This run uses the IHP SG13G2 PDK with a modified .lib file. The gates' delay, capacitance and power values were changed, so the results differ from those of the original IHP SG13G2. The other PDK files (.lef, .gds, wire RC) are unchanged.

$ cat config.mk
export PLATFORM = ihp-sg13g2
export DESIGN_NAME = xgmii_pktgen
export DESIGN_NICKNAME = d
export VERILOG_FILES = /design/src/rtl/xgmii_pkg.sv /design/src/rtl/crc32_d64.sv /design/src/rtl/xgmii_pktgen.sv
export SDC_FILE = /design/constraint.sdc
export NUM_CORES = 1
export LEC_CHECK = 0
export BUFFER_PORTS_ARGS = -buffer_cell sg13g2_buf_2
export CAP_MARGIN = 20
export CORE_UTILIZATION = 30
export DETAILED_ROUTE_END_ITERATION = 10
export LIB_FILES = /design/modified/sg13g2_stdcell_typ_1p20V_25C.lib
export PLACE_DENSITY = 0.48
export REMOVE_ABC_BUFFERS = 1
export SKIP_LAST_GASP = 1
export SLEW_MARGIN = 20
export SYNTH_ARGS = -nofsm -noshare
export SYNTH_HDL_FRONTEND = slang
export SYNTH_SLANG_ARGS = --single-unit
export TNS_END_PERCENT = 1
$ cat constraint.sdc
create_clock -name clk156 -period 5.6 [get_ports clk156]
set_input_delay 0.84 -clock clk156 [delete_from_list [all_inputs] [get_ports clk156]]
set_output_delay 0.84 -clock clk156 [all_outputs]
set_load 0.01 [all_outputs]
$ cat src/rtl/xgmii_pkg.sv
// rtl/xgmii_pkg.sv - shared XGMII constants, packet-generator state type and MAC lane helper
// Optional feature macro: PKTGEN_CRC_EN (FCS appended in the TERM word).
package xgmii_pkg;

    localparam logic [63:0] XGMII_IDLE          = 64'h0707_0707_0707_0707;
    localparam logic [7:0]  XGMII_IDLE_CTRL     = 8'hFF;
    localparam logic [63:0] XGMII_START_WORD    = 64'hD555_5555_5555_55FB;
    localparam logic [7:0]  XGMII_START_CTRL    = 8'h01;
    localparam logic [63:0] XGMII_TERM_WORD     = 64'h0707_0707_0707_07FD;
    localparam logic [7:0]  XGMII_TERM_CTRL     = 8'hFF;
    // TERM word when the FCS occupies lanes 0-3.
    localparam logic [31:0] XGMII_TERM_CRC_HI   = 32'h0707_07FD;
    localparam logic [7:0]  XGMII_TERM_CRC_CTRL = 8'hF0;
    localparam logic [15:0] ETHERTYPE_PKTGEN    = 16'h88B5;
    localparam logic [31:0] CRC32_INIT          = 32'hFFFF_FFFF;
    localparam logic [31:0] CRC32_POLY_REFL     = 32'hEDB8_8320;

    typedef enum logic [2:0] {
        ST_IDLE,
        ST_PRE,
        ST_HDR0,
        ST_HDR1,
        ST_PAY,
        ST_TERM,
        ST_GAP
    } state_e;

    // MAC byte 0 is the first octet as written (most significant); it is
    // moved to bits [7:0] so it lands on the lowest lane.
    function automatic logic [47:0] mac_lanes(input logic [47:0] mac);
        return {mac[7:0], mac[15:8], mac[23:16], mac[31:24], mac[39:32], mac[47:40]};
    endfunction

endpackage

$ cat src/rtl/crc32_d64.sv
// rtl/crc32_d64.sv - Ethernet CRC-32 over 64 bits per cycle, lane 0 first
// Ports: clk, rst (sync active-high), clr (load init), en (absorb data),
//        data[63:0] (lane 0 = bits 7:0), fcs[31:0] (final-XORed CRC, byte 0 in bits 7:0).
module crc32_d64
    import xgmii_pkg::*;
(
    input  logic        clk,
    input  logic        rst,
    input  logic        clr,
    input  logic        en,
    input  logic [63:0] data,
    output logic [31:0] fcs
);

    logic [31:0] crc_q;
    logic [31:0] crc_d;

    // Reflected CRC: bit 0 of lane 0 is the first bit on the wire.
    function automatic logic [31:0] crc_step64(input logic [31:0] crc_in, input logic [63:0] d);
        logic [31:0] c;
        logic        fb;
        c = crc_in;
        for (int i = 0; i < 64; i++) begin
            fb = c[0] ^ d[i];
            c  = {1'b0, c[31:1]};
            if (fb) begin
                c = c ^ CRC32_POLY_REFL;
            end
        end
        return c;
    endfunction

    always_comb begin
        crc_d = crc_q;
        if (clr) begin
            crc_d = CRC32_INIT;
        end else if (en) begin
            crc_d = crc_step64(crc_q, data);
        end
    end

    always_ff @(posedge clk) begin
        if (rst) begin
            crc_q <= CRC32_INIT;
        end else begin
            crc_q <= crc_d;
        end
    end

    assign fcs = ~crc_q;

endmodule

$ cat src/rtl/xgmii_pktgen.sv
// rtl/xgmii_pktgen.sv - XGMII 64-bit test-frame generator with programmable payload and gap
// Ports: clk156, sys_rst (sync active-high), enable, pay_words[LEN_W-1:0],
//        ifg_words[IFG_W-1:0], xgmii_txd[63:0], xgmii_txc[7:0], busy, frame_count[31:0].
// Optional feature macro: PKTGEN_CRC_EN (FCS in lanes 0-3 of the TERM word).
module xgmii_pktgen
    import xgmii_pkg::*;
#(
    parameter logic [47:0] DST_MAC = 48'hFFFF_FFFF_FFFF,
    parameter logic [47:0] SRC_MAC = 48'h0022_3344_5566,
    parameter int          LEN_W   = 8,
    parameter int          IFG_W   = 4
) (
    input  logic             clk156,
    input  logic             sys_rst,
    input  logic             enable,
    input  logic [LEN_W-1:0] pay_words,
    input  logic [IFG_W-1:0] ifg_words,
    output logic [63:0]      xgmii_txd,
    output logic [7:0]       xgmii_txc,
    output logic             busy,
    output logic [31:0]      frame_count
);

    localparam logic [47:0]      DST_L   = mac_lanes(DST_MAC);
    localparam logic [47:0]      SRC_L   = mac_lanes(SRC_MAC);
    localparam logic [63:0]      HDR0_W  = {SRC_L[15:0], DST_L};
    localparam logic [63:0]      HDR1_W  = {16'h0000, ETHERTYPE_PKTGEN[7:0],
                                            ETHERTYPE_PKTGEN[15:8], SRC_L[47:16]};
    localparam logic [LEN_W-1:0] LEN_ONE = {{(LEN_W-1){1'b0}}, 1'b1};
    localparam logic [IFG_W-1:0] IFG_ONE = {{(IFG_W-1){1'b0}}, 1'b1};

    state_e           state_q, state_d;
    logic [63:0]      txd_q, txd_d;
    logic [7:0]       txc_q, txc_d;
    logic [LEN_W-1:0] pay_n_q, pay_n_d;
    logic [IFG_W-1:0] ifg_n_q, ifg_n_d;
    logic [LEN_W-1:0] word_cnt_q, word_cnt_d;
    logic [IFG_W-1:0] gap_cnt_q, gap_cnt_d;
    logic [31:0]      frame_count_q, frame_count_d;
    logic [31:0]      word_idx;
    logic             start;

    assign word_idx = 32'(word_cnt_q);

`ifdef PKTGEN_CRC_EN
    logic [31:0] fcs;
    logic        crc_en;

    // txd_d is the word being registered, so the CRC register is up to date
    // with the last payload word by the time the state reaches TERM.
    assign crc_en = (state_q == ST_HDR0) || (state_q == ST_HDR1) || (state_q == ST_PAY);

    crc32_d64 u_crc (
        .clk  (clk156),
        .rst  (sys_rst),
        .clr  (state_q == ST_PRE),
        .en   (crc_en),
        .data (txd_d),
        .fcs  (fcs)
    );
`endif

    always_comb begin
        state_d       = state_q;
        pay_n_d       = pay_n_q;
        ifg_n_d       = ifg_n_q;
        word_cnt_d    = word_cnt_q;
        gap_cnt_d     = gap_cnt_q;
        frame_count_d = frame_count_q;
        txd_d         = XGMII_IDLE;
        txc_d         = XGMII_IDLE_CTRL;
        start         = 1'b0;

        case (state_q)
            ST_IDLE: begin
                start = enable;
            end
            ST_PRE: begin
                txd_d   = XGMII_START_WORD;
                txc_d   = XGMII_START_CTRL;
                state_d = ST_HDR0;
            end
            ST_HDR0: begin
                txd_d   = HDR0_W;
                txc_d   = 8'h00;
                state_d = ST_HDR1;
            end
            ST_HDR1: begin
                txd_d      = HDR1_W;
                txc_d      = 8'h00;
                word_cnt_d = '0;
                state_d    = ST_PAY;
            end
            ST_PAY: begin
                txc_d = 8'h00;
                // frame_count only moves in TERM, so it still holds the value from frame start.
                txd_d = (word_cnt_q == '0) ? {32'h0, frame_count_q} : {word_idx, word_idx};
                if (word_cnt_q == pay_n_q - LEN_ONE) begin
                    state_d = ST_TERM;
                end else begin
                    word_cnt_d = word_cnt_q + LEN_ONE;
                end
            end
            ST_TERM: begin
`ifdef PKTGEN_CRC_EN
                txd_d = {XGMII_TERM_CRC_HI, fcs};
                txc_d = XGMII_TERM_CRC_CTRL;
`else
                txd_d = XGMII_TERM_WORD;
                txc_d = XGMII_TERM_CTRL;
`endif
                frame_count_d = frame_count_q + 32'd1;
                gap_cnt_d     = '0;
                state_d       = ST_GAP;
            end
            ST_GAP: begin
                if (gap_cnt_q == ifg_n_q - IFG_ONE) begin
                    if (enable) begin
                        start = 1'b1;
                    end else begin
                        state_d = ST_IDLE;
                    end
                end else begin
                    gap_cnt_d = gap_cnt_q + IFG_ONE;
                end
            end
            default: begin
                state_d = ST_IDLE;
            end
        endcase

        // Lengths are captured only here so mid-frame input changes are ignored.
        if (start) begin
            state_d = ST_PRE;
            pay_n_d = (pay_words == '0) ? LEN_ONE : pay_words;
            ifg_n_d = (ifg_words == '0) ? IFG_ONE : ifg_words;
        end
    end

    always_ff @(posedge clk156) begin
        if (sys_rst) begin
            state_q       <= ST_IDLE;
            txd_q         <= XGMII_IDLE;
            txc_q         <= XGMII_IDLE_CTRL;
            pay_n_q       <= LEN_ONE;
            ifg_n_q       <= IFG_ONE;
            word_cnt_q    <= '0;
            gap_cnt_q     <= '0;
            frame_count_q <= 32'd0;
        end else begin
            state_q       <= state_d;
            txd_q         <= txd_d;
            txc_q         <= txc_d;
            pay_n_q       <= pay_n_d;
            ifg_n_q       <= ifg_n_d;
            word_cnt_q    <= word_cnt_d;
            gap_cnt_q     <= gap_cnt_d;
            frame_count_q <= frame_count_d;
        end
    end

    assign xgmii_txd   = txd_q;
    assign xgmii_txc   = txc_q;
    assign busy        = (state_q != ST_IDLE);
    assign frame_count = frame_count_q;

endmodule

$ cat ihp-sg13g2_excerpts/config.mk
# From ihp-sg13g2/config.mk (excerpt)
# A value set with ?= is a default, which the design's own settings replace.
export DONT_USE_CELLS += \
sg13g2_lgcp_1 \
sg13g2_sighold \
sg13g2_slgcp_1 \
sg13g2_dfrbp_2
export CORE_MARGIN ?= 17.5
export PLACE_DENSITY ?= 0.65
export MIN_ROUTING_LAYER    ?= Metal2
export MAX_ROUTING_LAYER    ?= Metal5
$ cat ihp-sg13g2_excerpts/tech.lef
# From ihp-sg13g2/lef/sg13g2_tech.lef (excerpt)
LAYER Metal2
  TYPE ROUTING ;
  DIRECTION VERTICAL ;
  PITCH 0.48 ;
  WIDTH 0.20 ;
END Metal2
LAYER Metal3
  TYPE ROUTING ;
  DIRECTION HORIZONTAL ;
  PITCH 0.42 ;
  WIDTH 0.20 ;
END Metal3
LAYER Metal4
  TYPE ROUTING ;
  DIRECTION VERTICAL ;
  PITCH 0.48 ;
  WIDTH 0.20 ;
END Metal4
LAYER Metal5
  TYPE ROUTING ;
  DIRECTION HORIZONTAL ;
  PITCH 0.42 ;
  WIDTH 0.20 ;
END Metal5
# From ihp-sg13g2/lef/sg13g2_stdcell.lef (excerpt)
SITE CoreSite
  CLASS CORE ;
  SIZE 0.48 BY 3.78 ;
END CoreSite
$ cat ihp-sg13g2_excerpts/setRC.tcl
# From ihp-sg13g2/setRC.tcl (excerpt)
# Resistance in kohm and capacitance in pF, per um of wire. Final timing uses extracted values instead.
set_layer_rc -layer Metal2 -resistance 2.53519E-03 -capacitance 1.69121E-04
set_layer_rc -layer Metal3 -resistance 1.54329E-03 -capacitance 1.82832E-04
set_layer_rc -layer Metal4 -resistance 6.31424E-04 -capacitance 1.66454E-04
set_layer_rc -layer Metal5 -resistance 6.84051E-04 -capacitance 8.57431E-05
set_wire_rc -signal -resistance 2.07259E-03 -capacitance 1.73072E-04
set_wire_rc -clock -resistance 2.48603E-03 -capacitance 1.44812E-04
$ cat ihp-sg13g2_excerpts/modified/cells.lib
/* modified .lib (not the original values) */
/* An excerpt, not the whole library; the values are the modified ones that the flow read. It holds,
   for a selection of cell families, the type with the most total area after synthesis of run 1.
   Some cells of the worst setup path after synthesis of run 1 are included. Some of that path's
   arcs have their delay table, with only the index points near the path's slews and loads. Of an
   arc's conditions, only those that set its delay on the path are kept. The other tables are
   samples, cut to their first index points. Other cells, attributes and tables are omitted. */
/* /design/modified/sg13g2_stdcell_typ_1p20V_25C.lib (modified) */
library (sg13g2_stdcell_typ_1p20V_25C) {
  delay_model : table_lookup;
  capacitive_load_unit (1,pf);
  leakage_power_unit : "1pW";
  time_unit : "1ns";
  voltage_unit : "1V";
  input_threshold_pct_fall : 50;
  input_threshold_pct_rise : 50;
  nom_voltage : 1.2;
  output_threshold_pct_fall : 50;
  output_threshold_pct_rise : 50;
  slew_lower_threshold_pct_fall : 20;
  slew_lower_threshold_pct_rise : 20;
  slew_upper_threshold_pct_fall : 80;
  slew_upper_threshold_pct_rise : 80;
  power_lut_template (POWER_7x7ds1) {
    variable_1 : input_transition_time;
    variable_2 : total_output_net_capacitance;
  }
  lu_table_template (TIMING_DELAY_7x7ds1) {
    variable_1 : input_net_transition;
    variable_2 : total_output_net_capacitance;
  }
  power_lut_template (passive_POWER_7x1ds1) {
    variable_1 : input_transition_time;
  }
  cell (sg13g2_a21o_1) {
    area : 12.7008;
    cell_leakage_power : 191.538;
    pin (X) {
      direction : "output";
      function : "((A1*A2)+B1)";
      max_capacitance : 0.3;
      timing () {
        related_pin : "A1";
        timing_sense : positive_unate;
        timing_type : combinational;
        cell_rise (TIMING_DELAY_7x7ds1) {
          index_1 ("0.0186, 0.0966");
          index_2 ("0.001, 0.0234, 0.039");
          values ( \
            "0.113076, 0.212044, 0.273662", \
            "0.1633, 0.262443, 0.324031" \
          );
        }
      }
      internal_power () {
        related_pin : "B1";
        rise_power (POWER_7x7ds1) {
          index_1 ("0.0186, 0.0966, 0.174");
          index_2 ("0.001, 0.0234");
          values ( \
            "0.00374613, 0.00399556", \
            "0.00353273, 0.00374442", \
            "0.00353698, 0.00367795" \
          );
        }
      }
    }
    pin (A1) {
      direction : "input";
      capacitance : 0.00230994;
      rise_capacitance : 0.00230348;
      fall_capacitance : 0.00231641;
    }
    pin (A2) {
      direction : "input";
      capacitance : 0.00238624;
      rise_capacitance : 0.00242368;
      fall_capacitance : 0.00234879;
    }
    pin (B1) {
      direction : "input";
      capacitance : 0.00223689;
      rise_capacitance : 0.00229157;
      fall_capacitance : 0.00218221;
    }
  }
  cell (sg13g2_and2_1) {
    area : 9.072;
    pin (X) {
      direction : "output";
      function : "(A*B)";
      max_capacitance : 0.3;
      timing () {
        related_pin : "A";
        timing_sense : positive_unate;
        timing_type : combinational;
        cell_rise (TIMING_DELAY_7x7ds1) {
          index_1 ("0.0186, 0.0966, 0.174");
          index_2 ("0.001, 0.0234, 0.039");
          values ( \
            "0.0861867, 0.175607, 0.232421", \
            "0.128033, 0.218719, 0.275434", \
            "0.155494, 0.247254, 0.304262" \
          );
        }
      }
    }
    pin (A) {
      direction : "input";
      capacitance : 0.00244086;
      rise_capacitance : 0.0024426;
      fall_capacitance : 0.00243911;
    }
    pin (B) {
      direction : "input";
      capacitance : 0.00243468;
      rise_capacitance : 0.00248592;
      fall_capacitance : 0.00238343;
    }
  }
  cell (sg13g2_and3_1) {
    area : 12.7008;
    cell_leakage_power : 109.996;
    pin (X) {
      direction : "output";
      function : "(A*B*C)";
      max_capacitance : 0.3;
    }
    pin (A) {
      direction : "input";
      capacitance : 0.00243429;
      rise_capacitance : 0.00242746;
      fall_capacitance : 0.00244112;
    }
    pin (B) {
      direction : "input";
      capacitance : 0.00241383;
      rise_capacitance : 0.00245427;
      fall_capacitance : 0.0023734;
    }
    pin (C) {
      direction : "input";
      capacitance : 0.00242158;
      rise_capacitance : 0.00247355;
      fall_capacitance : 0.00236962;
    }
  }
  cell (sg13g2_buf_1) {
    area : 7.2576;
    cell_leakage_power : 93.7694;
    pin (X) {
      direction : "output";
      function : "A";
      max_capacitance : 0.3;
    }
    pin (A) {
      direction : "input";
      capacitance : 0.00255763;
      rise_capacitance : 0.00259078;
      fall_capacitance : 0.00252448;
    }
  }
  cell (sg13g2_buf_8) {
    area : 23.5872;
    pin (X) {
      direction : "output";
      function : "A";
      max_capacitance : 2.4;
      timing () {
        related_pin : "A";
        timing_sense : positive_unate;
        timing_type : combinational;
        cell_rise (TIMING_DELAY_7x7ds1) {
          index_1 ("0.0186, 0.0966");
          index_2 ("0.001, 0.1872");
          values ( \
            "0.0486072, 0.111979", \
            "0.0815003, 0.145895" \
          );
        }
      }
    }
    pin (A) {
      direction : "input";
      capacitance : 0.00967933;
      rise_capacitance : 0.009841;
      fall_capacitance : 0.00951767;
    }
  }
  cell (sg13g2_dfrbpq_1) {
    area : 48.9888;
    cell_leakage_power : 592.199;
    pin (Q) {
      direction : "output";
      function : "IQ";
      max_capacitance : 0.3;
      timing () {
        related_pin : "CLK";
        timing_sense : non_unate;
        timing_type : rising_edge;
        cell_rise (TIMING_DELAY_7x7ds1) {
          index_1 ("0.0186, 0.0966");
          index_2 ("0.0234, 0.039");
          values ( \
            "0.327903, 0.392011", \
            "0.384359, 0.448638" \
          );
        }
      }
    }
    pin (CLK) {
      direction : "input";
      capacitance : 0.00246502;
      rise_capacitance : 0.00264272;
      fall_capacitance : 0.00225769;
      internal_power () {
        rise_power (passive_POWER_7x1ds1) {
          index_1 ("0.0186, 0.0966, 0.174");
          values ( \
            "0.00706995, 0.00682272, 0.00683962" \
          );
        }
      }
    }
    pin (D) {
      direction : "input";
      capacitance : 0.00126346;
      rise_capacitance : 0.00125448;
      fall_capacitance : 0.00127245;
    }
    pin (RESET_B) {
      direction : "input";
      capacitance : 0.00452713;
      rise_capacitance : 0.00453597;
      fall_capacitance : 0.00451976;
    }
    ff (IQ,IQN) {
      clear : "RESET_B'";
      clocked_on : "CLK";
      next_state : "D";
    }
  }
  cell (sg13g2_inv_1) {
    area : 5.4432;
    cell_leakage_power : 46.6224;
    pin (Y) {
      direction : "output";
      function : "!(A)";
      max_capacitance : 0.3;
      timing () {
        related_pin : "A";
        timing_sense : negative_unate;
        timing_type : combinational;
        cell_rise (TIMING_DELAY_7x7ds1) {
          index_1 ("0.0186, 0.0966, 0.174");
          index_2 ("0.001, 0.0234, 0.039");
          values ( \
            "0.0248833, 0.102725, 0.155046", \
            "0.0481984, 0.154129, 0.208534", \
            "0.0598458, 0.194846, 0.255597" \
          );
        }
      }
    }
    pin (A) {
      direction : "input";
      capacitance : 0.00318287;
      rise_capacitance : 0.00324031;
      fall_capacitance : 0.00312544;
    }
  }
  cell (sg13g2_mux2_1) {
    area : 18.144;
    cell_leakage_power : 209.388;
    pin (X) {
      direction : "output";
      function : "(!S*A0)+(S*A1)";
      max_capacitance : 0.3;
      timing () {
        related_pin : "A0";
        timing_sense : positive_unate;
        timing_type : combinational;
        cell_rise (TIMING_DELAY_7x7ds1) {
          index_1 ("0.0186, 0.0966, 0.174");
          index_2 ("0.001, 0.0234, 0.039");
          values ( \
            "0.0598771, 0.1134, 0.147043", \
            "0.0867929, 0.140568, 0.174284", \
            "0.105109, 0.159561, 0.193385" \
          );
        }
      }
    }
    pin (A0) {
      direction : "input";
      capacitance : 0.00230786;
      rise_capacitance : 0.0023431;
      fall_capacitance : 0.00227261;
    }
    pin (A1) {
      direction : "input";
      capacitance : 0.00239423;
      rise_capacitance : 0.00242933;
      fall_capacitance : 0.00235913;
    }
    pin (S) {
      direction : "input";
      capacitance : 0.00419176;
      rise_capacitance : 0.00423017;
      fall_capacitance : 0.00415334;
    }
  }
  cell (sg13g2_nand2_1) {
    area : 7.2576;
    cell_leakage_power : 66.6214;
    pin (Y) {
      direction : "output";
      function : "!(A*B)";
      max_capacitance : 0.3;
    }
    pin (A) {
      direction : "input";
      capacitance : 0.00323224;
      rise_capacitance : 0.00327896;
      fall_capacitance : 0.00318553;
    }
    pin (B) {
      direction : "input";
      capacitance : 0.00333549;
      rise_capacitance : 0.00346755;
      fall_capacitance : 0.00320342;
    }
  }
  cell (sg13g2_nand4_1) {
    area : 10.8864;
    pin (Y) {
      direction : "output";
      function : "!(A*B*C*D)";
      max_capacitance : 0.3;
      timing () {
        related_pin : "A";
        timing_sense : negative_unate;
        timing_type : combinational;
        cell_fall (TIMING_DELAY_7x7ds1) {
          index_1 ("0.174, 0.3294");
          index_2 ("0.001, 0.0234");
          values ( \
            "0.0945838, 0.281553", \
            "0.1191, 0.337426" \
          );
        }
      }
    }
    pin (A) {
      direction : "input";
      capacitance : 0.00321555;
      rise_capacitance : 0.00325077;
      fall_capacitance : 0.00318033;
    }
    pin (B) {
      direction : "input";
      capacitance : 0.00337158;
      rise_capacitance : 0.00347982;
      fall_capacitance : 0.00326333;
    }
    pin (C) {
      direction : "input";
      capacitance : 0.00339256;
      rise_capacitance : 0.00351503;
      fall_capacitance : 0.00327009;
    }
    pin (D) {
      direction : "input";
      capacitance : 0.00335926;
      rise_capacitance : 0.00349582;
      fall_capacitance : 0.00322271;
    }
  }
  cell (sg13g2_nor2_1) {
    area : 7.2576;
    cell_leakage_power : 93.7036;
    pin (Y) {
      direction : "output";
      function : "!(A+B)";
      max_capacitance : 0.3;
      internal_power () {
        related_pin : "B";
        rise_power (POWER_7x7ds1) {
          index_1 ("0.0186, 0.0966");
          index_2 ("0.001, 0.0234, 0.039");
          values ( \
            "0.00130969, 0.00155465, 0.00155612", \
            "0.00126078, 0.00140614, 0.00142697" \
          );
        }
      }
    }
    pin (A) {
      direction : "input";
      capacitance : 0.0031319;
      rise_capacitance : 0.00310255;
      fall_capacitance : 0.00316126;
    }
    pin (B) {
      direction : "input";
      capacitance : 0.00300663;
      rise_capacitance : 0.00308255;
      fall_capacitance : 0.0029307;
    }
  }
  cell (sg13g2_nor4_2) {
    area : 21.7728;
    pin (Y) {
      direction : "output";
      function : "!(A+B+C+D)";
      max_capacitance : 0.6;
      timing () {
        related_pin : "C";
        timing_sense : negative_unate;
        timing_type : combinational;
        cell_rise (TIMING_DELAY_7x7ds1) {
          index_1 ("0.0186, 0.0966, 0.174");
          index_2 ("0.001, 0.0468");
          values ( \
            "0.122596, 0.491118", \
            "0.154321, 0.526123", \
            "0.175647, 0.558669" \
          );
        }
      }
    }
    pin (A) {
      direction : "input";
      capacitance : 0.00593165;
      rise_capacitance : 0.00586312;
      fall_capacitance : 0.00600016;
    }
    pin (B) {
      direction : "input";
      capacitance : 0.00588867;
      rise_capacitance : 0.0058708;
      fall_capacitance : 0.00590654;
    }
    pin (C) {
      direction : "input";
      capacitance : 0.00584222;
      rise_capacitance : 0.00587115;
      fall_capacitance : 0.00581329;
    }
    pin (D) {
      direction : "input";
      capacitance : 0.00569999;
      rise_capacitance : 0.00589024;
      fall_capacitance : 0.00550974;
    }
  }
  cell (sg13g2_o21ai_1) {
    area : 9.072;
    cell_leakage_power : 101.312;
    pin (Y) {
      direction : "output";
      function : "!((A1+A2)*B1)";
      max_capacitance : 0.3;
      timing () {
        related_pin : "A1";
        timing_sense : negative_unate;
        timing_type : combinational;
        cell_rise (TIMING_DELAY_7x7ds1) {
          index_1 ("0.0186, 0.0966");
          index_2 ("0.001, 0.0234");
          values ( \
            "0.0661731, 0.221391", \
            "0.0943948, 0.253472" \
          );
        }
      }
    }
    pin (A1) {
      direction : "input";
      capacitance : 0.00418072;
      rise_capacitance : 0.00429558;
      fall_capacitance : 0.00406586;
    }
    pin (A2) {
      direction : "input";
      capacitance : 0.00414234;
      rise_capacitance : 0.00437415;
      fall_capacitance : 0.00391054;
    }
    pin (B1) {
      direction : "input";
      capacitance : 0.00397994;
      rise_capacitance : 0.00409153;
      fall_capacitance : 0.00386835;
    }
  }
  cell (sg13g2_or3_1) {
    area : 12.7008;
    cell_leakage_power : 87.7846;
    pin (X) {
      direction : "output";
      function : "(A+B+C)";
      max_capacitance : 0.3;
      timing () {
        related_pin : "A";
        timing_sense : positive_unate;
        timing_type : combinational;
        cell_rise (TIMING_DELAY_7x7ds1) {
          index_1 ("0.0186, 0.0966");
          index_2 ("0.001, 0.0234, 0.039");
          values ( \
            "0.0839233, 0.171856, 0.228679", \
            "0.137075, 0.22552, 0.282291" \
          );
        }
      }
    }
    pin (A) {
      direction : "input";
      capacitance : 0.00259423;
      rise_capacitance : 0.00260481;
      fall_capacitance : 0.00258366;
    }
    pin (B) {
      direction : "input";
      capacitance : 0.00252763;
      rise_capacitance : 0.00256438;
      fall_capacitance : 0.00249088;
    }
    pin (C) {
      direction : "input";
      capacitance : 0.00240308;
      rise_capacitance : 0.00249939;
      fall_capacitance : 0.00230678;
    }
  }
  cell (sg13g2_tiehi) {
    area : 7.2576;
    cell_leakage_power : 54.5821;
    pin (L_HI) {
      direction : "output";
      function : "1";
    }
  }
  cell (sg13g2_xnor2_1) {
    area : 14.5152;
    cell_leakage_power : 153.866;
    pin (Y) {
      direction : "output";
      function : "!(A^B)";
      max_capacitance : 0.3;
      timing () {
        related_pin : "B";
        timing_sense : positive_unate;
        timing_type : combinational;
        when : "A";
        cell_fall (TIMING_DELAY_7x7ds1) {
          index_1 ("0.0186, 0.0966, 0.174");
          index_2 ("0.001, 0.0234");
          values ( \
            "0.100716, 0.228466", \
            "0.145541, 0.276669", \
            "0.174647, 0.307395" \
          );
        }
      }
    }
    pin (A) {
      direction : "input";
      capacitance : 0.0059591;
      rise_capacitance : 0.00599428;
      fall_capacitance : 0.00592392;
    }
    pin (B) {
      direction : "input";
      capacitance : 0.00539361;
      rise_capacitance : 0.00541619;
      fall_capacitance : 0.00537103;
    }
  }
}
Results with the modified .lib:
* After elaboration in Yosys (flattened, before gate mapping)
Index checks and enable logic that the tools add are counted.
Widths: inputs -> output; s select.
** Storage, ports and cells
- Bits in registers :: 131
- Bits of input ports :: 15
- Output and inout bits :: 105
- Logic and storage cells :: 62
** Operators by class
- $add $sub $neg :: 5
- Eq/ne operators :: 17
- Mux-type cells :: 17
- Bitwise gates (word level) :: 1
- Reduce and logical (&&, ||, !) cells :: 13
** Operators with widths (count)
- $pmux 64 s5 :: 1
- $mux 40 :: 1
- $add 32x1->32 const B :: 1
- $pmux 8 s2 :: 2
- $pmux 3 s7 :: 1
- $logic_not 8->1 :: 2
- $mux 8 :: 2
- $ne 2x2->1 const B :: 6
- $eq 3x3->1 const B :: 3
- $mux 3 :: 3
- $ne 3x3->1 const B :: 3
- $add 8x1->8 const B :: 1
- $eq 8x8->1 :: 1
- $mux 4 :: 2
- $pmux 4 s2 :: 1
- $reduce_and 4->1 :: 2
- $sub 8x1->8 const B :: 1
- $eq 3x2->1 const B :: 2
- $add 4x1->4 const B :: 1
- $eq 4x4->1 :: 1
- $logic_not 4->1 :: 1
- $reduce_and 2->1 :: 2
- $reduce_bool 2->1 :: 2
- $sub 4x1->4 const B :: 1
- other kinds (8) :: 10

* Depth between registers and ports, before layout
Gate-level depths: netlist of run 1.
- Depth in word-level cells :: 6
- Depth in mapped cells :: 11
- Depth with buffers taken out :: 7

* Least setup slack after synthesis of run 1
OpenSTA, ideal clock, no wires.
- Path type :: reg2reg
- Start point :: register frame_count_q[0] (netlist: frame_count[0])
- End point :: register frame_count_q[24] (netlist: frame_count[24])
- Library setup time :: 0.176 ns
- Arrival :: 1.692 ns
- Data required time :: 5.424 ns
- Setup slack :: 3.732 ns
- Stages on the path, launching flop included :: 9
- Buffers on the path :: 1
- Clock period less this slack :: 1.868 ns
- Cell sequence :: dfrbpq_1 -> nand4_1 -> nor4_2 -> and3_1 -> buf_8 -> and2_1 -> nand3_1 -> xnor2_1 -> and2_1
** Between the ends
- Cells in the longest elaborated chain, start to end :: 1
** RTL lines
- start: declaration :: line xgmii_pktgen.sv:39 : logic [31:0] frame_count_q, frame_count_d;
- start signal: assignment :: line xgmii_pktgen.sv:158 : frame_count_q <= frame_count_d;
- $add 32x1->32 :: line xgmii_pktgen.sv:112 : frame_count_d = frame_count_q + 32'd1;
No other way between the ends.
A chain may end at the register's enable or synchronous reset.

* Final worst setup path of run 1
- Start point :: register state_q[0]
- End point :: register frame_count_q[30] (netlist: frame_count[30])
** Between the ends
- Cells in the longest elaborated chain, start to end :: 1
** RTL lines
- start: declaration :: line xgmii_pktgen.sv:32 : state_e state_q, state_d;
- start signal: assignment :: line xgmii_pktgen.sv:151 : state_q <= state_d;
- $eq 3x3->1 :: line xgmii_pktgen.sv:74 : case (state_q)
No other way between the ends.

* Use of the excerpt's cells after synthesis of run 1
** Instances and area
- dfrbpq_1 :: count 110, total area 5388.8 um^2
- nor2_1 :: count 60, total area 435.5 um^2
- a21o_1 :: count 32, total area 406.4 um^2
- xnor2_1 :: count 27, total area 391.9 um^2
- buf_1 :: count 50, total area 362.9 um^2
- nand2_1 :: count 35, total area 254.0 um^2
- o21ai_1 :: count 28, total area 254.0 um^2
- nand4_1 :: count 10, total area 108.9 um^2
- inv_1 :: count 18, total area 98.0 um^2
- or3_1 :: count 7, total area 88.9 um^2
- and3_1 :: count 6, total area 76.2 um^2
- mux2_1 :: count 3, total area 54.4 um^2
- buf_8 :: count 2, total area 47.2 um^2
- and2_1 :: count 4, total area 36.3 um^2
- nor4_2 :: count 1, total area 21.8 um^2
- tiehi :: count 1, total area 7.3 um^2
- other types (18) :: count 144, total area 1491.3 um^2
- total :: count 538, total area 9523.6 um^2

* Cell delays on the worst setup path before layout of run 1
OpenSTA, ideal clock, no wires.
** Launch
- Path type :: reg2reg
- Launch clock arrival :: 0.0000 ns
** Arcs
- dfrbpq_1 :: timing arc CLK -> Q, transitions rise -> rise, input slew 0.0000 ns, output load 0.0292 pF, cell delay 0.3383 ns
- nand4_1 :: timing arc A -> Y, transitions rise -> fall, input slew 0.1870 ns, output load 0.0116 pF, cell delay 0.1868 ns
- nor4_2 :: timing arc C -> Y, transitions fall -> rise, input slew 0.1686 ns, output load 0.0183 pF, cell delay 0.3188 ns
- and3_1 :: timing arc B -> X, transitions rise -> rise, input slew 0.2984 ns, output load 0.0098 pF, cell delay 0.2749 ns
- buf_8 :: timing arc A -> X, transitions rise -> rise, input slew 0.0826 ns, output load 0.0272 pF, cell delay 0.0846 ns
- and2_1 :: timing arc A -> X, transitions rise -> rise, input slew 0.0260 ns, output load 0.0124 pF, cell delay 0.1355 ns
- nand3_1 :: timing arc C -> Y, transitions rise -> fall, input slew 0.0843 ns, output load 0.0054 pF, cell delay 0.0987 ns
- xnor2_1 :: timing arc B -> Y, transitions fall -> fall, input slew 0.0842 ns, output load 0.0024 pF, cell delay 0.1465 ns
- and2_1 :: timing arc B -> X, transitions fall -> fall, input slew 0.0646 ns, output load 0.0013 pF, cell delay 0.1084 ns
** End of the path
- Arrival :: 1.6925 ns
- Data required time :: 5.4240 ns
- Setup slack :: 3.7316 ns

Results with the modified .lib:
==> results.json, run 1 <==
{
  "ios": 120,
  "die_w_um": 213,
  "synth_top_area_cell": "dfrbpq_1",
  "setup_viol": 0,
  "clk_pin_slew_worst_paths_ns": 0.02,
  "via_per_inst": 5.46,
  "crit_type": "reg2reg",
  "ys_ff_latch": 110,
  "die_area_um2": 45400,
  "run_status": "finished, violations left",
  "worstSetupStartpoint": "state_q[0]$_SDFFE_PP0P_",
  "tns_ns": 0,
  "synth.top_cell.area_share_pct": 56.6,
  "cp.arrival_ns": 2.42,
  "clkLatencyLatePin_ns": 0.27,
  "grt.overflow.total": 0,
  "routed_wl_um": 20000,
  "io_buffer_count": 115,
  "dp.cells": 737,
  "fin_nets": 771,
  "route.vias.total": 4130,
  "instances_no_fill": 756,
  "rsz0062_at_grt": "false",
  "fin_total_pwr_mw": 1.33,
  "clock-root-buffer": "buf_8",
  "routedWlPerCell_um": 26.4,
  "dr.pass1.iters": 4,
  "diodes": 0,
  "area_growth_pct": 25.0,
  "drive_above_1_share_pct": 18.1,
  "cts_max_level": 4,
  "ys_warn_count": 1,
  "worst_ep_required_time_ns": 5.69,
  "remaining_drc_errors": 0,
  "synth_most_common_cell": "dfrbpq_1",
  "first_global_vias": 4305,
  "gp_congestion": 0.500,
  "hold_viol_final": 0,
  "p_leak_nw": 1170,
  "cts_resized": 0,
  "hold_class": "reg2reg",
  "worst_slew_pin_slew_ns": 0.841,
  "core_area_um2": 30900,
  "cts_sinks": 110,
  "fanout_violations": 1,
  "fmax_ghz": 0.429,
  "drv_slew": 0,
  "synth.distinct_cells": 34,
  "holdBufCountCts": 0,
  "rows": 46,
  "synth_commonest_cells": "110 x dfrbpq_1, 60 x nor2_1, 50 x buf_1",
  "fin_crit_ns": 2.33,
  "grt_max_degree": 17,
  "synthFlopType": "dfrbpq_1",
  "r2r-start": "state_q[0]$_SDFFE_PP0P_",
  "synth-seq-area-share_pct": 56.6,
  "worst_slack_ns": 3.27,
  "violations": "fanout limit",
  "ant_nets": 0,
  "fin_util_pct": 38.5,
  "start_util_pct": 30.8,
  "antenna_found_initial": 0,
  "p_per_area_nw_per_um2": 111,
  "syn_inst": 538,
  "dp_hpwl_um": 16000,
  "grt_pass1_wl_um": 30300,
  "fin_crit_sh_pct": 41.7,
  "peakVddDrop_uv": 3610,
  "die_h_um": 213,
  "grt_usage_pct": 5.95,
  "end_kind": "flip-flop",
  "syn_area_um2": 9520,
  "synth_area_leaders": "dfrbpq_1 57%, nor2_1 4.6%, a21o_1 4.3%",
  "pre_cts_ws_ns": 3.26,
  "drtIter0Drc": 170,
  "synth_area_per_cell_um2": 17.7,
  "clk_path_buf_depth": 2,
  "hp-start": "ifg_n_q[3]$_SDFFE_PP0P_",
  "cts_tree": "done",
  "max_slew_margin_pct": 66.5,
  "taps": 0,
  "cap_viol_max_count": 0,
  "cts_setup_buffers": 0,
  "startpoint_type": "flip-flop",
  "numCtsBuffers": 17,
  "path_max_fanout": 8,
  "finClkSkew_ns": 0.00420
}
## layout by cell type, fill, tap and decap left out, types with 4 or more instances in the layout
cell type / instances
a21o_1: 32
a21oi_1: 29
a221oi_1: 5
a22oi_1: 4
and2_1: 4
and3_1: 6
buf_1: 30
buf_16: 16
buf_2: 115
dfrbpq_1: 110
inv_1: 18
nand2_1: 35
nand2b_1: 16
nand3_1: 18
nand4_1: 10
nor2_1: 60
nor2b_1: 12
nor3_1: 20
o21ai_1: 28
or3_1: 7
tiehi: 110
tielo: 4
xnor2_1: 27
xor2_1: 17
## kinds of logic after synthesis
family	share of synthesized area [%]
buf+inv	5.72
xor+xnor	6.71
compound gates	10.9
flops	56.6
other cells	0.152
mux	0.572
simple gates	19.4
## state kept, by name, indices dropped and copies added, names as in the netlist
name / flops
word_cnt_q: 8
xgmii_txc: 2
state_q: 3
xgmii_txd: 49
frame_count: 32
ifg_n_q: 4
gap_cnt_q: 4
pay_n_q: 8
## final timing paths
path | to | slack (ns) | depth (start not counted)
setup / recovery | frame_count[30]$_SDFFE_PP0P_ | 3.27 | 8
hold / removal | ifg_n_q[3]$_SDFFE_PP0P_ | 0.45 | 2
setup reg to reg | frame_count[30]$_SDFFE_PP0P_ | 3.27 | 8
hold reg to reg | ifg_n_q[3]$_SDFFE_PP0P_ | 0.45 | 2
## stage by stage
| step | instance area (um2) | hold WS (ns) |
|---|---|---|
| 6_report | 11900 | 0.445 |
| 5_1_grt | 11900 | 0.486 |
| 4_1_cts | 11900 | 0.455 |
| 3_5_place_dp | 11100 | 0.444 |
| 3_3_place_gp | 11100 | 0.444 |
| 2_1_floorplan | 9890 | 0.405 |
## report_power, final
group / switching, mW / internal [mW]
clock network: 0.223 / 0.267
registers: 0.0137 / 0.699
logic: 0.0834 / 0.0374
## layer usage
| layer | track usage (%) | wire, um | vias to the layer above | share of wire (%) |
|---|---|---|---|---|
| Metal4 | 0.0292 | 242 | 0 | 1.2 |
| Metal3 | 10.0 | 9280 | 54 | 46 |
| Metal2 | 14.2 | 10400 | 1878 | 52 |
| Metal1 | - | - | 2198 | - |
| Metal5 | 0 | 0 | - | 0 |
## cell type report
class,instances,area (um2)
multi-input combinational,352,3580
tie,114,827
fill,1962,19000
inverter,18,98.0
sequential,110,5390
timing repair buffer,143,1250
clock buffer,19,764
## worst max-delay path, stage by stage (launching register included)
cell,delay (ns)
dfrbpq_1,0.29
buf_1,0.15
nand4_1,0.22
nor4_2,0.44
and3_1,0.42
nand2_2,0.17
nor3_1,0.20
xnor2_1,0.18
nor2_1,0.07
(Power assumes the default switching activity.)
==> inputs of run 2 (changes only) <==
clock period = 2.45 ns   (was 5.6 ns; I/O delays follow)
Results with the modified .lib:
==> run 2 against run 1 <==
Effect of this change:
- the flow still finishes with violations (fanout limit)
- flip-flop and latch count is the same
- clock skew grew 0.00092 ns
- register-to-register slack lost 3.0 ns
- largest cell class unchanged
- largest power group unchanged
- critical endpoint is now word_cnt_q[6]$_SDFFE_PP0P_
- highest routed layer unchanged
- sequential share of layout area shrank 0.52 points
- via count shrank 0.31%
==> results.json, run 2 (synthesis gave the netlist of run 1 again) <==
{
  "run_status": "finished, violations left",
  "violations": "fanout limit",
  "r2r_setup_slack_ns": 0.27,
  "max_slew_margin_pct": 81.6,
  "fin_crit_ns": 2.18,
  "ant_nets": 0,
  "grt_usage_pct": 6.12,
  "dr.pass1.iters": 4,
  "crit_family": "compound AO/OA/AOI/OAI gates",
  "ff2ff_path_depth": 8,
  "diodes": 0,
  "fillerInstances": 1973,
  "routed_wl_um": 20500,
  "fin_nets": 790,
  "clkLatencyLatePin_ns": 0.27,
  "peakVddDrop_uv": 2090,
  "largest_register_ff_count": 49,
  "grt_max_degree": 17,
  "cts_tree": "done",
  "final_common_cell": "buf_2",
  "final_cell_mix": "115 x buf_2, 110 x dfrbpq_1, 110 x tiehi",
  "timing.hold.ws_ns": 0.305,
  "gp_congestion": 0.496,
  "grt_pass1_wl_um": 31200,
  "drive_above_1_share_pct": 17.7,
  "cts_sinks": 110,
  "taps": 0,
  "start_util_pct": 30.8,
  "crit_type": "reg2reg",
  "path_max_fanout": 7,
  "core_area_um2": 30900,
  "tns_ns": 0,
  "hp-start": "ifg_words[1]",
  "startpoint_type": "flip-flop",
  "setup_viol": 0,
  "p_leak_nw": 1160,
  "r2r-start": "pay_n_q[1]$_SDFFE_PP0P_",
  "die_area_um2": 45400,
  "fin_crit_sh_pct": 88.9,
  "drv_slew": 0,
  "metal4_wirelength_um": 135,
  "grt.overflow.total": 0,
  "via_per_inst": 5.31,
  "min_path_cells": 3,
  "finClkSkew_ns": 0.00511,
  "worst_ep_required_time_ns": 2.51,
  "r2r-end": "word_cnt_q[6]$_SDFFE_PP0P_",
  "area_growth_pct": 26.4,
  "cts_resized": 0,
  "antenna_found_initial": 0,
  "path_buf_inv": 1,
  "io_buffer_count": 115,
  "numCtsBuffers": 17,
  "ff_latch_area_um2": 5390,
  "fmax_ghz": 0.459,
  "clk_pin_slew_worst_paths_ns": 0.03,
  "wl_metal2_um": 11000,
  "hold_class": "in2reg",
  "rsz0062_at_grt": "false",
  "hold_viol_final": 0,
  "cp.arrival_ns": 2.24,
  "path_cells": "or4_1, xor2_1, a221oi_1, a21o_1, o21ai_1, buf_1, or3_1, a21oi_1",
  "dp_hpwl_um": 16400,
  "holdPathEnd": "ifg_n_q[1]$_SDFFE_PP0P_",
  "slowest_delay_ns": 0.39,
  "p_per_area_nw_per_um2": 251,
  "holdBufCountCts": 0,
  "fanout_violations": 1,
  "cap_viol_max_count": 0,
  "die_h_um": 213,
  "routedWlPerCell_um": 26.5,
  "rows": 46,
  "crit_slowest_cell": "or4_1",
  "drtIter0Drc": 175,
  "cts_setup_buffers": 0,
  "worst_slew_pin_slew_ns": 0.462,
  "end_kind": "flip-flop",
  "metal3_length_um": 9320,
  "route.vias.total": 4117,
  "first_global_vias": 4384,
  "cts_max_level": 4,
  "ios": 120,
  "multiInputGateArea_um2": 3580,
  "clk_path_buf_depth": 2,
  "clock-root-buffer": "buf_8",
  "die_w_um": 213,
  "remaining_drc_errors": 0
}
run 2: layout make-up:
| class | instances | area share, % |
|---|---|---|
| Clock buffer | 19 | 6.35 |
| Inverter | 18 | 0.814 |
| Multi-Input combinational cell | 352 | 29.7 |
| Sequential cell | 110 | 44.8 |
| Tie cell | 114 | 6.87 |
| Timing Repair Buffer | 162 | 11.5 |
run 2: how the worst max path moves through the flow:
stage                                        from                         end  slack [ns]  depth (start not counted)
after global routing      pay_n_q[0]$_SDFFE_PP1P_  word_cnt_q[6]$_SDFFE_PP0P_        0.09                          8
after CTS                 pay_n_q[0]$_SDFFE_PP1P_  word_cnt_q[6]$_SDFFE_PP0P_        0.26                          8
final                     pay_n_q[1]$_SDFFE_PP0P_  word_cnt_q[6]$_SDFFE_PP0P_        0.27                          8
after detailed placement  pay_n_q[0]$_SDFFE_PP1P_  word_cnt_q[6]$_SDFFE_PP0P_        0.29                          8
after floorplan           state_q[0]$_SDFFE_PP0P_    xgmii_txd[11]$_SDFF_PP0_        0.27                          6
after global placement    pay_n_q[1]$_SDFFE_PP0P_  word_cnt_q[6]$_SDFFE_PP0P_        0.36                          8
run 2: metal layers:
metal	part of all wire, %	track usage [%]
Metal5	0	0
Metal4	0.66	0
Metal3	45	10.1
Metal2	54	14.8
run 2: worst register-to-register path, stage delays in order (launching register included):
cell	delay (ns)
dfrbpq_1	0.34
or4_1	0.39
xor2_1	0.18
a221oi_1	0.20
a21o_1	0.24
o21ai_1	0.20
buf_1	0.13
or3_1	0.20
a21oi_1	0.10
run 2: power breakdown:
part | switching [mW] | internal, mW | total [mW]
combinational | 0.193 | 0.0865 | 0.280
sequential | 0.0310 | 1.60 | 1.63
clock | 0.505 | 0.611 | 1.12
run 2: metrics by stage:
stage | utilization (%) | setup slack (ns) | area [um2] | total power [mW] | std cells
2_1_floorplan | - | 0.269 | 9890 | 1.79 | 594
3_3_place_gp | 36.5 | 0.361 | 11300 | 1.92 | 756
3_5_place_dp | 36.5 | 0.288 | 11300 | 1.92 | 756
4_1_cts | 39.0 | 0.265 | 12000 | 3.07 | 775
5_1_grt | 39.0 | 0.0884 | 12000 | 3.17 | 775
6_report | 39.0 | 0.271 | 12000 | 3.03 | 775
==> inputs of run 3 (changes only) <==
BUFFER_PORTS_ARGS = default   (was -buffer_cell sg13g2_buf_2)
DONT_BUFFER_PORTS = 1   (was default)
PLACE_DENSITY = 0.44   (was 0.48)
Results with the modified .lib:
==> run 3 against run 2 <==
Effect of this change:
- sequential power barely moved
- via count down 12%
- largest power group unchanged
- total power down 1.9%
- cell area is 9.3% lower
- the flow still finishes with violations (fanout limit)
- combinational power shrank 32%
==> results.json, run 3 (synthesis gave the netlist of run 1 again) <==
{
  "grt_pass1_wl_um": 29300,
  "cap_viol_max_count": 0,
  "final_cell_mix": "110 x dfrbpq_1, 110 x tiehi, 60 x nor2_1",
  "fmax_ghz": 0.443,
  "cts_max_level": 4,
  "io_buffer_count": 0,
  "clk_path_buf_depth": 2,
  "antenna_found_initial": 0,
  "clk_pin_slew_worst_paths_ns": 0.03,
  "path_max_fanout": 8,
  "holdBufCountCts": 0,
  "cts_setup_buffers": 0,
  "gp_congestion": 0.505,
  "dp_hpwl_um": 15100,
  "fillerInstances": 2009,
  "hold_viol_final": 0,
  "rows": 46,
  "core_area_um2": 30900,
  "cts_sinks": 110,
  "dr.pass1.iters": 4,
  "slowest_delay_ns": 0.40,
  "hold_class": "in2reg",
  "crit_slowest_cell": "or4_1",
  "run_status": "finished, violations left",
  "r2r-end": "word_cnt_q[6]$_SDFFE_PP0P_",
  "fanout_violations": 1,
  "fin_area_um2": 10900,
  "numCtsBuffers": 17,
  "path_buf_inv": 1,
  "cp.arrival_ns": 2.31,
  "fin_crit_sh_pct": 92.1,
  "fin_nets": 665,
  "cts_tree": "done",
  "rsz0062_at_grt": "false",
  "diodes": 0,
  "peakVddDrop_uv": 6120,
  "via_per_inst": 5.60,
  "p_per_area_nw_per_um2": 272,
  "largest_register_ff_count": 49,
  "cts_resized": 0,
  "cp.depth": 8,
  "fin_crit_ns": 2.26,
  "ff2ff_path_depth": 8,
  "grt_max_degree": 58,
  "crit_family": "compound AO/OA/AOI/OAI gates",
  "r2r_setup_slack_ns": 0.19,
  "routed_wl_um": 19600,
  "endpoint": "word_cnt_q[6]$_SDFFE_PP0P_",
  "p_leak_nw": 1220,
  "path_cells": "or4_1, xor2_1, a221oi_1, a21o_1, o21ai_1, buf_1, or3_1, a21oi_1",
  "drtIter0Drc": 118,
  "grt_usage_pct": 5.90,
  "start_util_pct": 30.8,
  "startpoint_type": "flip-flop",
  "ios": 120,
  "setup_viol": 0,
  "area_growth_pct": 14.7,
  "clkLatencyLatePin_ns": 0.27,
  "die_w_um": 213,
  "first_global_vias": 3942,
  "worstSetupStartpoint": "pay_n_q[0]$_SDFFE_PP1P_",
  "grt.overflow.total": 0,
  "remaining_drc_errors": 0,
  "routedWlPerCell_um": 30.1,
  "clock-root-buffer": "buf_8",
  "worst_ep_required_time_ns": 2.50,
  "taps": 0,
  "r2r-start": "pay_n_q[0]$_SDFFE_PP1P_",
  "finClkSkew_ns": 0.00635,
  "crit_type": "reg2reg",
  "route.vias.total": 3638,
  "ant_nets": 0,
  "die_h_um": 213,
  "hp-start": "sys_rst",
  "drive_above_1_share_pct": 3.38,
  "tns_ns": 0,
  "postPlaceCellArea_um2": 10200,
  "violations": "fanout limit",
  "end_kind": "flip-flop",
  "drv_slew": 0,
  "die_area_um2": 45400,
  "max_slew_margin_pct": 78.7,
  "worst_slew_pin_slew_ns": 0.535
}
## run 3: cell count changes in the layout (fill, tap and decap cells not counted), sizes merged
| cell | before | now |
|---|---|---|
| buf | 181 | 56 |
## run 3: how the worst min path moves through the flow
stage / cells after the start / end / slack [ns]
3_5_place_dp: 2 / pay_n_q[7]$_SDFFE_PP0P_ / 0.45
6_report: 1 / frame_count[9]$_SDFFE_PP0P_ / 0.20
5_1_grt: 2 / pay_n_q[5]$_SDFFE_PP0P_ / 0.24
4_1_cts: 2 / pay_n_q[2]$_SDFFE_PP0P_ / 0.23
3_3_place_gp: 2 / ifg_n_q[3]$_SDFFE_PP0P_ / 0.44
2_1_floorplan: 2 / pay_n_q[7]$_SDFFE_PP0P_ / 0.41
## run 3: per-layer routing
metal	global-route usage, %	part of all wire [%]	up-vias	wire, um
Metal1	-	-	1983	-
Metal2	14.0	53	1618	10300
Metal3	9.89	47	37	9130
Metal4	0.0682	0.87	0	170
Metal5	0	0	-	0
## run 3: final cells by class
cell class / count / area (um2) / area share (%)
inverter: 18 / 98.0 / 0.897
tie: 114 / 827 / 7.57
multi-input combinational: 352 / 3580 / 32.7
timing repair buffer: 37 / 269 / 2.46
clock buffer: 19 / 764 / 6.99
sequential: 110 / 5390 / 49.3
## run 3: worst reg2reg max path, delay by kind of cell, from the launching register on
| kind | cells | stage delay, ns |
|---|---|---|
| XOR/XNOR | 1 | 0.18 |
| AO/OA/AOI/OAI | 4 | 0.74 |
| AND/OR/NAND/NOR | 2 | 0.63 |
| flip-flops | 1 | 0.34 |
| buffers and inverters | 1 | 0.16 |
## run 3: through the flow
stage          hold slack [ns]  util, %  worst slack (ns)  power [mW]  cells
2_1_floorplan            0.405        -             0.269        1.79    594
3_3_place_gp             0.440     32.9             0.207        1.86    631
3_5_place_dp             0.452     32.9             0.204        1.86    631
4_1_cts                  0.230     35.4             0.184        3.02    650
5_1_grt                  0.242     35.4            0.0290        3.12    650
6_report                 0.196     35.4             0.193        2.97    650
## run 3: where the power goes
group | switching, mW | internal (mW) | total [mW]
Sequential | 0.0591 | 1.60 | 1.66
Combinational | 0.136 | 0.0549 | 0.191
Clock | 0.508 | 0.611 | 1.12
Total | 0.704 | 2.26 | 2.97
